This design was run with a modified .lib file in place of the original IHP SG13G2 PDK's. Gate delays, capacitances and power were changed (see the excerpt below), so these are not the results of the original IHP SG13G2. The PDK's .lef, .gds and wire RC files are unchanged.

[config.mk]
export PLATFORM = ihp-sg13g2
export DESIGN_NAME = qcore_ctrl_pipe
export DESIGN_NICKNAME = d
export VERILOG_FILES = /design/src/rtl/qcore_ctrl_pipe.sv
export SDC_FILE = /design/constraint.sdc
export NUM_CORES = 1
export LEC_CHECK = 0
export BUFFER_PORTS_ARGS = -buffer_cell sg13g2_buf_1
export CORE_MARGIN = 30
export CORE_UTILIZATION = 39
export CTS_BUF_LIST = sg13g2_buf_8
export DETAILED_ROUTE_END_ITERATION = 8
export GPL_ROUTABILITY_DRIVEN = 1
export LIB_FILES = /design/modified/sg13g2_stdcell_typ_1p20V_25C.lib
export PLACE_DENSITY_LB_ADDON = 0.15
export REMOVE_ABC_BUFFERS = 1
export SYNTH_ARGS = -nofsm -noshare
export SYNTH_HDL_FRONTEND = slang
export SYNTH_SLANG_ARGS = --single-unit
export TNS_END_PERCENT = 5
[constraint.sdc]
create_clock -name clk_i -period 0.8 [get_ports clk_i]
set_clock_uncertainty 0.1 [all_clocks]
set_input_delay 0.16 -clock clk_i [delete_from_list [all_inputs] [get_ports clk_i]]
set_output_delay 0.16 -clock clk_i [all_outputs]
set_load 0.01 [all_outputs]
[src/rtl/qcore_ctrl_pipe.sv]
// Sequencer for the qcore six-stage pipe: stage enables, valid bits, stall monitor.
// Optional per-bubble statistics are built when QCORE_PIPE_STATS_EN is defined.
module qcore_ctrl_pipe #(
  parameter int CNT_W     = 8,
  parameter int MAX_STALL = 200
) (
  input  logic             clk_i,
  input  logic             rst_ni,
  input  logic             halt_i,
  input  logic             fetch_vld_i,
  input  logic             bubble_id_i,
  input  logic             bubble_rd_i,
  input  logic             flush_i,
  input  logic             clr_i,
  output logic             pc_en_o,
  output logic             if_en_o,
  output logic             id_en_o,
  output logic             rd_en_o,
  output logic             x_en_o,
  output logic [5:0]       vld_o,
  output logic [CNT_W-1:0] stall_cnt_o,
  output logic             stall_timeout_o,
  output logic [31:0]      stat_bid_o,
  output logic [31:0]      stat_brd_o
);

  typedef enum logic [2:0] {
    M_IDLE,
    M_HALT,
    M_FLUSH,
    M_BRD,
    M_BID,
    M_NORM
  } mode_e;

  mode_e            w_mode;
  logic             r_run;
  logic [5:0]       r_vld;
  logic [5:0]       w_vld_nxt;
  logic [4:0]       w_en;
  logic [CNT_W-1:0] r_cnt;
  logic [CNT_W-1:0] w_cnt_inc;
  logic             r_to;
  logic             w_stall;

  // Mode decode in priority order; idle covers reset and the start-latency cycle.
  always_comb begin
    w_mode = M_NORM;
    if (!rst_ni || !r_run) w_mode = M_IDLE;
    else if (halt_i)       w_mode = M_HALT;
    else if (flush_i)      w_mode = M_FLUSH;
    else if (bubble_rd_i)  w_mode = M_BRD;
    else if (bubble_id_i)  w_mode = M_BID;
  end

  always_comb begin
    w_en      = '0;
    w_vld_nxt = r_vld;
    unique case (w_mode)
      M_FLUSH: begin
        w_en      = '1;
        w_vld_nxt = {r_vld[4:3], 3'b000, fetch_vld_i};
      end
      M_BRD: begin
        w_en      = 5'b00001;
        w_vld_nxt = {r_vld[4:3], 1'b0, r_vld[2:0]};
      end
      M_BID: begin
        w_en      = 5'b00011;
        w_vld_nxt = {r_vld[4:2], 1'b0, r_vld[1:0]};
      end
      M_NORM: begin
        w_en      = '1;
        w_vld_nxt = {r_vld[4:0], fetch_vld_i};
      end
      default: ;
    endcase
  end

  assign w_stall   = (w_mode == M_BRD) || (w_mode == M_BID);
  assign w_cnt_inc = (r_cnt == '1) ? r_cnt : r_cnt + CNT_W'(1);

  // A flush ends any stall run, so it clears the counter like a normal cycle.
  always_ff @(posedge clk_i or negedge rst_ni) begin
    if (!rst_ni) begin
      r_run <= 1'b0;
      r_vld <= '0;
      r_cnt <= '0;
      r_to  <= 1'b0;
    end else begin
      r_run <= 1'b1;
      r_vld <= w_vld_nxt;
      if (clr_i) begin
        r_cnt <= '0;
        r_to  <= 1'b0;
      end else if (w_stall) begin
        r_cnt <= w_cnt_inc;
        if (w_cnt_inc == CNT_W'(MAX_STALL)) r_to <= 1'b1;
      end else if (w_mode == M_FLUSH || w_mode == M_NORM) begin
        r_cnt <= '0;
      end
    end
  end

`ifdef QCORE_PIPE_STATS_EN
  logic [31:0] r_stat_bid;
  logic [31:0] r_stat_brd;

  always_ff @(posedge clk_i or negedge rst_ni) begin
    if (!rst_ni) begin
      r_stat_bid <= '0;
      r_stat_brd <= '0;
    end else begin
      if (w_mode == M_BID) r_stat_bid <= r_stat_bid + 32'd1;
      if (w_mode == M_BRD) r_stat_brd <= r_stat_brd + 32'd1;
    end
  end

  assign stat_bid_o = r_stat_bid;
  assign stat_brd_o = r_stat_brd;
`else
  assign stat_bid_o = '0;
  assign stat_brd_o = '0;
`endif

  assign pc_en_o         = w_en[4];
  assign if_en_o         = w_en[3];
  assign id_en_o         = w_en[2];
  assign rd_en_o         = w_en[1];
  assign x_en_o          = w_en[0];
  assign vld_o           = r_vld;
  assign stall_cnt_o     = r_cnt;
  assign stall_timeout_o = r_to;

endmodule

[ihp-sg13g2_excerpts/config.mk]
# Some lines of ihp-sg13g2/config.mk
# The design's config.mk overrides what is set with ?=.
export DONT_USE_CELLS += \
sg13g2_lgcp_1 \
sg13g2_sighold \
sg13g2_slgcp_1 \
sg13g2_dfrbp_2
export IO_PLACER_V ?= Metal2
export IO_PLACER_H ?= Metal3
export MIN_ROUTING_LAYER    ?= Metal2
export MAX_ROUTING_LAYER    ?= Metal5
[ihp-sg13g2_excerpts/tech.lef]
# Some lines of ihp-sg13g2/lef/sg13g2_tech.lef
LAYER Metal2
  TYPE ROUTING ;
  DIRECTION VERTICAL ;
  PITCH 0.48 ;
  WIDTH 0.20 ;
END Metal2
LAYER Metal3
  TYPE ROUTING ;
  DIRECTION HORIZONTAL ;
  PITCH 0.42 ;
  WIDTH 0.20 ;
END Metal3
LAYER Metal4
  TYPE ROUTING ;
  DIRECTION VERTICAL ;
  PITCH 0.48 ;
  WIDTH 0.20 ;
END Metal4
LAYER Metal5
  TYPE ROUTING ;
  DIRECTION HORIZONTAL ;
  PITCH 0.42 ;
  WIDTH 0.20 ;
END Metal5
# Some lines of ihp-sg13g2/lef/sg13g2_stdcell.lef
SITE CoreSite
  CLASS CORE ;
  SIZE 0.48 BY 3.78 ;
END CoreSite
[ihp-sg13g2_excerpts/setRC.tcl]
# Some lines of ihp-sg13g2/setRC.tcl
# Resistance in kohm and capacitance in pF, per um of wire. Final timing uses extracted values instead.
set_layer_rc -layer Metal2 -resistance 2.53519E-03 -capacitance 1.69121E-04
set_layer_rc -layer Metal3 -resistance 1.54329E-03 -capacitance 1.82832E-04
set_layer_rc -layer Metal4 -resistance 6.31424E-04 -capacitance 1.66454E-04
set_layer_rc -layer Metal5 -resistance 6.84051E-04 -capacitance 8.57431E-05
set_wire_rc -signal -resistance 2.07259E-03 -capacitance 1.73072E-04
set_wire_rc -clock -resistance 2.48603E-03 -capacitance 1.44812E-04
[ihp-sg13g2_excerpts/modified/cells.lib]
/* modified .lib (not the original values) */
/* Excerpt of the modified library that the flow read. Cells: for some kinds of gate, the type with
   the most instances after synthesis (run 1). It also covers part of the worst setup path after
   layout (run 1). Delay tables are given for some arcs of that path, cut to the rows and columns
   near its slews and loads. Where several tables fit an arc's edges, the slowest sets its delay;
   tables that set no delay on this path are left out. Further tables are examples, with their first
   few index points only. Other cells, attributes and tables are omitted. */
/* /design/modified/sg13g2_stdcell_typ_1p20V_25C.lib (modified) */
library (sg13g2_stdcell_typ_1p20V_25C) {
  delay_model : table_lookup;
  capacitive_load_unit (1,pf);
  leakage_power_unit : "1pW";
  time_unit : "1ns";
  voltage_unit : "1V";
  nom_voltage : 1.2;
  power_lut_template (POWER_7x7ds1) {
    variable_1 : input_transition_time;
    variable_2 : total_output_net_capacitance;
  }
  lu_table_template (TIMING_DELAY_7x7ds1) {
    variable_1 : input_net_transition;
    variable_2 : total_output_net_capacitance;
  }
  power_lut_template (passive_POWER_7x1ds1) {
    variable_1 : input_transition_time;
  }
  cell (sg13g2_a21oi_1) {
    area : 9.072;
    cell_leakage_power : 243.836;
    pin (Y) {
      direction : "output";
      function : "!((A1*A2)+B1)";
      timing () {
        related_pin : "A1";
        timing_sense : negative_unate;
        timing_type : combinational;
        cell_rise (TIMING_DELAY_7x7ds1) {
          index_1 ("0.0186, 0.0966");
          index_2 ("0.001, 0.0234");
          values ( \
            "0.050663, 0.192999", \
            "0.0784596, 0.228055" \
          );
        }
      }
      internal_power () {
        related_pin : "B1";
        rise_power (POWER_7x7ds1) {
          index_1 ("0.0186, 0.0966");
          index_2 ("0.001, 0.0234, 0.039");
          values ( \
            "0.00182997, 0.00219508, 0.0021614", \
            "0.00178146, 0.00199201, 0.0020312" \
          );
        }
      }
    }
    pin (A1) {
      direction : "input";
      capacitance : 0.002381;
    }
    pin (A2) {
      direction : "input";
      capacitance : 0.0024091;
    }
    pin (B1) {
      direction : "input";
      capacitance : 0.00227385;
    }
  }
  cell (sg13g2_and2_1) {
    area : 9.072;
    cell_leakage_power : 371.547;
    pin (X) {
      direction : "output";
      function : "(A*B)";
      timing () {
        related_pin : "A";
        timing_sense : positive_unate;
        timing_type : combinational;
        cell_rise (TIMING_DELAY_7x7ds1) {
          index_1 ("0.0186, 0.0966");
          index_2 ("0.001, 0.0234, 0.039");
          values ( \
            "0.0490601, 0.0999607, 0.132301", \
            "0.0728805, 0.124501, 0.156785" \
          );
        }
      }
    }
    pin (A) {
      direction : "input";
      capacitance : 0.00289852;
    }
    pin (B) {
      direction : "input";
      capacitance : 0.00289118;
    }
  }
  cell (sg13g2_buf_1) {
    area : 7.2576;
    cell_leakage_power : 217.324;
    pin (X) {
      direction : "output";
      function : "A";
      internal_power () {
        related_pin : "A";
        rise_power (POWER_7x7ds1) {
          index_1 ("0.0186, 0.0966, 0.174");
          index_2 ("0.001, 0.0234");
          values ( \
            "0.00417153, 0.00447083", \
            "0.00397343, 0.00421875", \
            "0.00400116, 0.00418113" \
          );
        }
      }
    }
    pin (A) {
      direction : "input";
      capacitance : 0.00217285;
    }
  }
  cell (sg13g2_buf_2) {
    area : 9.072;
    pin (X) {
      direction : "output";
      function : "A";
      timing () {
        related_pin : "A";
        timing_sense : positive_unate;
        timing_type : combinational;
        cell_rise (TIMING_DELAY_7x7ds1) {
          index_1 ("0.0186, 0.0966, 0.174");
          index_2 ("0.001, 0.0468");
          values ( \
            "0.0431726, 0.0971755", \
            "0.0720015, 0.126837", \
            "0.0906544, 0.14663" \
          );
        }
      }
    }
    pin (A) {
      direction : "input";
      capacitance : 0.00251449;
    }
  }
  cell (sg13g2_dfrbpq_1) {
    area : 48.9888;
    cell_leakage_power : 1378.39;
    pin (Q) {
      direction : "output";
      function : "IQ";
      timing () {
        related_pin : "CLK";
        timing_sense : non_unate;
        timing_type : rising_edge;
        cell_rise (TIMING_DELAY_7x7ds1) {
          index_1 ("0.0186, 0.0966");
          index_2 ("0.001, 0.0234, 0.039");
          values ( \
            "0.114108, 0.161736, 0.193357", \
            "0.141535, 0.189582, 0.221288" \
          );
        }
      }
    }
    pin (CLK) {
      direction : "input";
      capacitance : 0.00227114;
      internal_power () {
        rise_power (passive_POWER_7x1ds1) {
          index_1 ("0.0186, 0.0966");
          values ( \
            "0.0130352, 0.0125794" \
          );
        }
      }
    }
    pin (D) {
      direction : "input";
      capacitance : 0.00116409;
    }
    pin (RESET_B) {
      direction : "input";
      capacitance : 0.00417106;
    }
    ff (IQ,IQN) {
      clear : "RESET_B'";
      clocked_on : "CLK";
      next_state : "D";
    }
  }
  cell (sg13g2_inv_1) {
    area : 5.4432;
    cell_leakage_power : 114.036;
    pin (Y) {
      direction : "output";
      function : "!(A)";
      timing () {
        related_pin : "A";
        timing_sense : negative_unate;
        timing_type : combinational;
        cell_rise (TIMING_DELAY_7x7ds1) {
          index_1 ("0.0186, 0.0966");
          index_2 ("0.001, 0.0234");
          values ( \
            "0.0191252, 0.0789541", \
            "0.0370451, 0.118462" \
          );
        }
      }
    }
    pin (A) {
      direction : "input";
      capacitance : 0.00215059;
    }
  }
  cell (sg13g2_mux2_1) {
    area : 18.144;
    cell_leakage_power : 598.604;
    pin (X) {
      direction : "output";
      function : "(!S*A0)+(S*A1)";
      timing () {
        related_pin : "A0";
        timing_sense : positive_unate;
        timing_type : combinational;
        cell_rise (TIMING_DELAY_7x7ds1) {
          index_1 ("0.0186, 0.0966, 0.174");
          index_2 ("0.001, 0.0234");
          values ( \
            "0.0575442, 0.108982", \
            "0.0834113, 0.135091", \
            "0.101014, 0.153344" \
          );
        }
      }
    }
    pin (A0) {
      direction : "input";
      capacitance : 0.00316983;
    }
    pin (A1) {
      direction : "input";
      capacitance : 0.00328846;
    }
    pin (S) {
      direction : "input";
      capacitance : 0.00575735;
    }
  }
  cell (sg13g2_nand2_1) {
    area : 7.2576;
    cell_leakage_power : 113.744;
    pin (Y) {
      direction : "output";
      function : "!(A*B)";
    }
    pin (A) {
      direction : "input";
      capacitance : 0.00256848;
    }
    pin (B) {
      direction : "input";
      capacitance : 0.00265053;
    }
  }
  cell (sg13g2_nand3b_1) {
    area : 12.7008;
    pin (Y) {
      direction : "output";
      function : "!(!A_N*B*C)";
      timing () {
        related_pin : "B";
        timing_sense : negative_unate;
        timing_type : combinational;
        cell_fall (TIMING_DELAY_7x7ds1) {
          index_1 ("0.0186, 0.0966");
          index_2 ("0.001, 0.0234");
          values ( \
            "0.039362, 0.134694", \
            "0.0567195, 0.158157" \
          );
        }
      }
    }
    pin (A_N) {
      direction : "input";
      capacitance : 0.00197808;
    }
    pin (B) {
      direction : "input";
      capacitance : 0.00264605;
    }
    pin (C) {
      direction : "input";
      capacitance : 0.00266096;
    }
  }
  cell (sg13g2_nor2_1) {
    area : 7.2576;
    cell_leakage_power : 155.067;
    pin (Y) {
      direction : "output";
      function : "!(A+B)";
    }
    pin (A) {
      direction : "input";
      capacitance : 0.00264539;
    }
    pin (B) {
      direction : "input";
      capacitance : 0.00253958;
    }
  }
  cell (sg13g2_nor4_2) {
    area : 21.7728;
    pin (Y) {
      direction : "output";
      function : "!(A+B+C+D)";
      timing () {
        related_pin : "C";
        timing_sense : negative_unate;
        timing_type : combinational;
        cell_rise (TIMING_DELAY_7x7ds1) {
          index_1 ("0.0186, 0.0966");
          index_2 ("0.001, 0.0468");
          values ( \
            "0.0786811, 0.315195", \
            "0.0990419, 0.337661" \
          );
        }
      }
    }
    pin (A) {
      direction : "input";
      capacitance : 0.00501023;
    }
    pin (B) {
      direction : "input";
      capacitance : 0.00497393;
    }
    pin (C) {
      direction : "input";
      capacitance : 0.00493469;
    }
    pin (D) {
      direction : "input";
      capacitance : 0.00481455;
    }
  }
  cell (sg13g2_o21ai_1) {
    area : 9.072;
    cell_leakage_power : 181.095;
    pin (Y) {
      direction : "output";
      function : "!((A1+A2)*B1)";
      timing () {
        related_pin : "B1";
        timing_sense : negative_unate;
        timing_type : combinational;
        when : "(!A1 * A2)";
        cell_fall (TIMING_DELAY_7x7ds1) {
          index_1 ("0.0186, 0.0966, 0.174");
          index_2 ("0.001, 0.0234");
          values ( \
            "0.0320591, 0.131692", \
            "0.0538846, 0.17315", \
            "0.0654743, 0.208591" \
          );
        }
      }
    }
    pin (A1) {
      direction : "input";
      capacitance : 0.00269724;
    }
    pin (A2) {
      direction : "input";
      capacitance : 0.00267248;
    }
    pin (B1) {
      direction : "input";
      capacitance : 0.0025677;
    }
  }
  cell (sg13g2_tiehi) {
    area : 7.2576;
    cell_leakage_power : 83.6152;
    pin (L_HI) {
      direction : "output";
      function : "1";
    }
  }
}
# results with the modified .lib
# The excerpt's cells in the synthesized netlist (run 1)
# synth_cells_by_type
lib_cell	n	total_area_um2
buf_1	69	500.8
dfrbpq_1	16	783.8
a21oi_1	11	99.8
o21ai_1	11	99.8
inv_1	11	59.9
nand2_1	5	36.3
nor2_1	4	29.0
mux2_1	3	54.4
and2_1	3	27.2
nor4_2	1	21.8
nand3b_1	1	12.7
buf_2	1	9.1
tiehi	1	7.3
types not in the excerpt (11)	20	210.4
total	157	1952.2

# Slew, load and delay along the final worst setup path (run 1)
# With extracted wires. A load is pins plus wire; the timer also models wire resistance, so a delay can differ from the table's value at that load.
# layout_path_start
kind	reg2reg
launch_clock_arrival_ns	0.1001
# layout_path_arcs
lib_cell	pins	edges	wire_delay_in_ns	input_transition_ns	load_cap_pF	arc_delay_ns	out_arrival_ns
dfrbpq_1	CLK->Q	rise->rise	0.0000	0.0163	0.0049	0.1216	0.2217
nand3b_1	B->Y	rise->fall	0.0000	0.0227	0.0125	0.0895	0.3113
buf_2	A->X	fall->fall	0.0001	0.0876	0.0076	0.0786	0.3900
nor4_2	C->Y	fall->rise	0.0001	0.0207	0.0066	0.1079	0.4980
buf_2	A->X	rise->rise	0.0000	0.0992	0.0238	0.0997	0.5977
buf_8	A->X	rise->rise	0.0003	0.0461	0.0198	0.0589	0.6570
o21ai_1	B1->Y	rise->fall	0.0003	0.0187	0.0037	0.0440	0.7012
a21oi_1	A1->Y	fall->rise	0.0000	0.0464	0.0050	0.0865	0.7878
# layout_path_end
t_arrival_ns	0.7879
required_ns	0.7049
path_slack_ns	-0.0830

# results with the modified .lib
==> impl_metrics.toml, run 1 <==
[run_status]
outcome = "finished, violations left"
violations = "negative setup slack"

[finish]
fin_nets = 224
drive_gt1_frac = 0.117
design_area_mm2 = 0.00254
area_growth_pct = 30.0
final_util = 0.532
final-seq-area_um2 = 784
finalNonFillerCells = 214
multi_input_area_um2 = 633
diodes = 0
fillers = 291

[clock_tree]
clkSlewWorstSetupHoldPaths_ns = 0.02
cts_tree = "built"
cts_made_buffers = 5
clk_latency_ns = 0.10
cts_buffer_depth = 2
cts_sinks = 16
cts_root_buf = "buf_8"
cts_max_level = 2
cts_hold_buf = 0

[global_routing]
grt_pass1_wl_mm = 8.28
grt_antenna_before_repair = 0
grt_max_degree = 9
grt_pass1_vias = 1104
track_usage = 0.0465
grt-ovfl-total = 0

[critical_path]
cp_num_buf_inv = 3
r2r_slack_ns = -0.08
timing.critical_path.depth = 7
cpPeakStageDelay_ns = 0.12
crit_chain = "nand3b_1 > buf_2 > nor4_2 > buf_2 > buf_8 > o21ai_1 > a21oi_1"
cp_common_cell = "buf_2"
start_kind = "register"
critPathKind = "reg -> reg"
worst_ep_required_time_ns = 0.70
arrival_ns = 0.79
cp_max_fo = 5
ff2ff_path_depth = 7
cp-endpoint = "stall_cnt_o[6]$_DFFE_PN0P_"
crit_start = "r_run$_DFF_PN0_"
r2r-end = "stall_cnt_o[6]$_DFFE_PN0P_"
r2r-start = "r_run$_DFF_PN0_"
cp-end-kind = "register"
worst_path_dominant_cell_family = "buffers and inverters"
crit_slowest_cell = "dfrbpq_1"

[sta]
layout_setup_ws_ns = -0.0830
drv_fanout = 0
fin_crit_ns = 0.883
setup_viol = 15
slew_violations = 0
fmax_mhz = 1130
setup_tns_ns = -0.600
hold_violations = 0
rsz0062_at_grt = "yes"
timing.final.crit_share = 1.10
worstMarginPinSlew_ns = 0.145
slew-limit-headroom = 0.942

[detailed_routing]
route.detailed.drc = 0
first_iter_violations = 59
drt_pre_antenna_iters = 4
routedWlPerCell_um = 27.9
ant_nets = 0
totalWireLength_mm = 5.96
via_per_inst = 4.63
vias = 991

[floorplan]
die_w_um = 131
dieHeight_um = 131
core-area_mm2 = 0.00477
io_pins = 92
die_area_mm2 = 0.0171
rows = 18
tap_cells = 0
initial_core_util = 0.409

[synth]
yosysSeqAreaShare = 0.402
synth.ff_latch_count = 16
syn_inst = 157
synth_cell_types = 24
yosysWarnings = 1
synth_area_mm2 = 0.00195
syn_area_per_cell_um2 = 12.4

[pwr]
p_per_area_mw_per_mm2 = 857
ir_drop_mv = 3.74
p_leak_nw = 232

[flow_run]
drv_cap = 0

[place]
dp_cells = 206
placed_area_mm2 = 0.00231
gp_congestion = 0.584
place_hpwl_mm = 5.16
place.port_buffers = 27
place_ws_ns = -0.140

[min_path]
worstHoldPathType = "in -> reg"
worstHoldStart = "fetch_vld_i"
## power breakdown
part / internal [W] / switching, W / total (W)
clock network: 0.000335 / 0.000191 / 0.000526
registers: 0.00137 / 0.0000309 / 0.00140
logic: 0.0000613 / 0.000183 / 0.000244
total: 0.00177 / 0.000405 / 0.00218
## stage by stage
| stage | power, W | hold WS, ns |
|---|---|---|
| 2_1_floorplan | 0.00153 | 0.120 |
| 5_1_grt | 0.00226 | 0.109 |
| 3_5_place_dp | 0.00162 | 0.120 |
| 4_1_cts | 0.00216 | 0.101 |
| 6_report | 0.00218 | 0.102 |
| 3_3_place_gp | 0.00161 | 0.114 |
## metal layers
| metal | vias up | wire length (um) | global-route usage |
|---|---|---|---|
| Metal5 | - | 0 | 0 |
| Metal4 | 0 | 66 | 0 |
| Metal3 | 15 | 3000 | 0.0827 |
| Metal2 | 461 | 2900 | 0.105 |
| Metal1 | 515 | - | - |
## synthesized netlist by cell type
cell,count,area [um^2]
buf_1,69,501
dfrbpq_1,16,784
a21oi_1,11,99.8
inv_1,11,59.9
o21ai_1,11,99.8
nand2_1,5,36.3
nor2_1,4,29.0
a22oi_1,3,32.5
and2_1,3,27.2
mux2_1,3,54.4
nand2b_1,3,27.2
nor3_1,3,27.2
a221oi_1,2,29.0
nand3_1,2,18.1
nand4_1,2,21.8
a21o_1,1,12.7
and4_1,1,14.5
buf_2,1,9.07
nand3b_1,1,12.7
nor2b_1,1,9.07
nor4_1,1,10.9
nor4_2,1,21.8
tiehi,1,7.26
tielo,1,7.26
## placed cells by master (no fill, tap or decap), types with 2 or more instances in the layout
cell type  instances
nand3_1            2
o21ai_1           11
a22oi_1            3
nor4_2             2
dfrbpq_1          16
nor2_1             3
tielo             64
and2_1             3
buf_2              7
a221oi_1           2
buf_8              6
nand2b_1           3
inv_1              9
nand2_1            5
nor3_1             2
a21oi_1            6
a21oi_2            5
buf_1             50
mux2_1             3
nand4_1            2
## layout make-up
class	instances	share of cell area
Sequential cell	16	0.309
Multi-Input combinational cell	58	0.249
Tie cell	65	0.186
Timing Repair Buffer	59	0.183
Clock buffer	5	0.0465
Inverter	11	0.0264
## cell families (layout without fill, tap and decap cells)
logic type             after synthesis  in the layout  synth area share
other                                2             65           0.00744
AND/OR/NAND/NOR                     27             27             0.131
buffers and inverters               81             75             0.292
AO/OA/AOI/OAI                       28             28             0.140
multiplexers                         3              3            0.0279
flip-flops                          16             16             0.402
## worst min path at each step
stage	depth (start not counted)	endpoint
floorplan	2	vld_o[2]$_DFFE_PN0P_
CTS	2	vld_o[0]$_DFFE_PN0P_
detailed placement	2	vld_o[2]$_DFFE_PN0P_
global placement	2	vld_o[2]$_DFFE_PN0P_
finish	2	vld_o[0]$_DFFE_PN0P_
global route	2	vld_o[0]$_DFFE_PN0P_
## flip-flops by register name, summed over array words and instances, names as in the netlist
register         cells
stall_cnt_o          8
vld_o                6
r_run                1
stall_timeout_o      1
## timing repair
item,4_1_cts,5_1_grt
setup buffers,3,2
resized for setup,19,4
hold endpoints to repair,0,0
pin swaps,7,4
endpoints found under the setup margin,15,16
Note: power is estimated with default switching activity, not from simulation.
==> run 2: changes to the inputs <==
Settings changed: ABC_AREA set to 1, CORE_UTILIZATION 39 to 40, GPL_TIMING_DRIVEN set to 0, SLEW_MARGIN set to 20.
# results with the modified .lib
==> run 2 against run 1 <==
Compared with the run above: the run still ends with negative setup slack unresolved; critical path depth rose by 4; clock power rose by 2%; sequential power fell by 4%; largest cell class unchanged; largest power group unchanged.
==> impl_metrics.toml, run 2 <==
[run_status]
outcome = "finished, violations left"
violations = "negative setup slack"

[clock_tree]
clkSlewWorstSetupHoldPaths_ns = 0.02
cts_buffer_depth = 2
cts_root_buf = "buf_8"
cts_sinks = 16
cts_made_buffers = 5
cts_hold_buf = 0
cts_max_level = 2
cts_tree = "built"
clk_latency_ns = 0.10

[sta]
timing.final.crit_share = 1.04
fin_crit_ns = 0.831
layout_setup_ws_ns = -0.0314
setup_viol = 9
drv_fanout = 0
slew_violations = 0
hold_violations = 0
rsz0062_at_grt = "yes"
setup_tns_ns = -0.176
worstMarginPinSlew_ns = 0.145
slew-limit-headroom = 0.942
fmax_mhz = 1200

[critical_path]
start_kind = "register"
cp_max_fo = 5
worst_ep_required_time_ns = 0.72
cp-end-kind = "register"
crit_slowest_cell = "dfrbpq_2"
cpPeakStageDelay_ns = 0.14
arrival_ns = 0.75
crit_chain = "nand3_1 > buf_4 > nor2_2 > buf_1 > nand4_1 > nand2_2 > nor2_2 > nand2_2 > nand2_2 > nand2_2 > inv_2"
cp_common_cell = "nand2_2"
critPathKind = "reg -> reg"

[finish]
drive_gt1_frac = 0.164
final_common_cell = "tielo"
diodes = 0
final_util = 0.552
design_area_mm2 = 0.00265
mostFrequentLayoutCells = "tielo (64), buf_1 (43), nand2_1 (25)"
largest_reg_flops = 8
area_growth_pct = 31.4
fin_nets = 242

[global_routing]
grt-ovfl-total = 0
track_usage = 0.0456
grt_antenna_before_repair = 0
grt_pass1_vias = 999
grt_pass1_wl_mm = 8.05
grt_max_degree = 9

[synth]
yosysWarnings = 1
synth.most_common_cell = "buf_1"
synth_area_mm2 = 0.00202
yosys.area.top_type = "dfrbpq_1"
yosys-top-cells-count = "buf_1 (68), nand2_1 (32), inv_1 (21), dfrbpq_1 (16), o21ai_1 (12)"
syn_area_per_cell_um2 = 11.3
yosys-top-cells-area = "dfrbpq_1 (39%), buf_1 (24%), nand2_1 (12%)"
synth_top_area_frac = 0.388
yosysSeqAreaShare = 0.388
syn_inst = 178
synth-main-ff-cell = "dfrbpq_1"
synth_cell_types = 20
synth.ff_latch_count = 16

[floorplan]
die_w_um = 131
rows = 18
io_pins = 92
initial_core_util = 0.420
tap_cells = 0
die_area_mm2 = 0.0172
dieHeight_um = 131
core-area_mm2 = 0.00480

[place]
place_ws_ns = -0.656
place_hpwl_mm = 4.92
place.port_buffers = 27
placed_area_mm2 = 0.00220
gp_congestion = 0.597

[min_path]
worstHoldPathType = "in -> reg"

[detailed_routing]
drt_pre_antenna_iters = 4
first_iter_violations = 53
vias = 955
totalWireLength_mm = 5.94
route.detailed.drc = 0
routedWlPerCell_um = 25.6
ant_nets = 0
via_per_inst = 4.12

[pwr]
ir_drop_mv = 6.39
p_per_area_mw_per_mm2 = 787
total_power_w = 0.00209
p_leak_nw = 226

[flow_run]
drv_cap = 0
-- run 2: cell count changes after synthesis, sizes merged, moves of 4 or more --
cell,change
inv,+11
nor2,+4
a21oi,-8
nand2,+28
-- run 2: cell families after synthesis --
family                 Yosys count  share of synthesized area
other                            2                    0.00719
flip-flops                      16                      0.388
AND/OR/NAND/NOR                 51                      0.205
XOR/XNOR                         2                     0.0144
AO/OA/AOI/OAI                   17                     0.0800
buffers and inverters           90                      0.305
-- run 2: cell type report --
type / instances / area, um^2
fill: 293 / 2150
sequential: 16 / 789
multi-input combinational: 70 / 648
timing repair buffer: 54 / 488
tie: 65 / 472
inverter: 22 / 136
clock buffer: 5 / 118
-- run 2: metrics by stage --
stage | hold slack, ns | cells
floorplan | 0.109 | 173
global placement | 0.105 | 200
detailed placement | 0.106 | 203
CTS | 0.0818 | 221
global route | 0.112 | 232
finish | 0.0939 | 232
-- run 2: worst paths after layout --
| path | startpoint | to | slack, ns | cells past startpoint |
|---|---|---|---|---|
| max | stall_cnt_o[1]$_DFFE_PN0P_ | stall_timeout_o$_DFFE_PN0P_ | -0.03 | 11 |
| min | fetch_vld_i | vld_o[0]$_DFFE_PN0P_ | 0.09 | 3 |
| max reg2reg | stall_cnt_o[1]$_DFFE_PN0P_ | stall_timeout_o$_DFFE_PN0P_ | -0.03 | 11 |
| min reg2reg | stall_cnt_o[3]$_DFFE_PN0P_ | stall_cnt_o[3]$_DFFE_PN0P_ | 0.11 | 2 |
| max in group asynchronous | rst_ni | stall_timeout_o$_DFFE_PN0P_ | 0.35 | 2 |
| min in group asynchronous | rst_ni | vld_o[1]$_DFFE_PN0P_ | 0.16 | 2 |
-- run 2: critical path: cells and delay by family, from the launching register on --
family	cells	cell delay, ns
AND/OR/NAND/NOR	8	0.37
buffers and inverters	3	0.15
flip-flops	1	0.14
-- run 2: what timing repair did --
item / 4_1_cts / 5_1_grt
setup buffers: 13 / 13
pin swaps: 10 / 11
gates resized for setup: 29 / 9
endpoints found under the setup margin: 20 / 17
-- run 2: metal layers --
layer,routed length (um),track usage
Metal5,0,0
Metal4,47,0
Metal3,2710,0.0749
Metal2,3180,0.112
-- run 2: where the power goes --
part | internal, W | switching [W]
Clock | 0.000335 | 0.000203
Sequential | 0.00134 | 0.0000123
Combinational | 0.0000457 | 0.000153
Total | 0.00172 | 0.000368
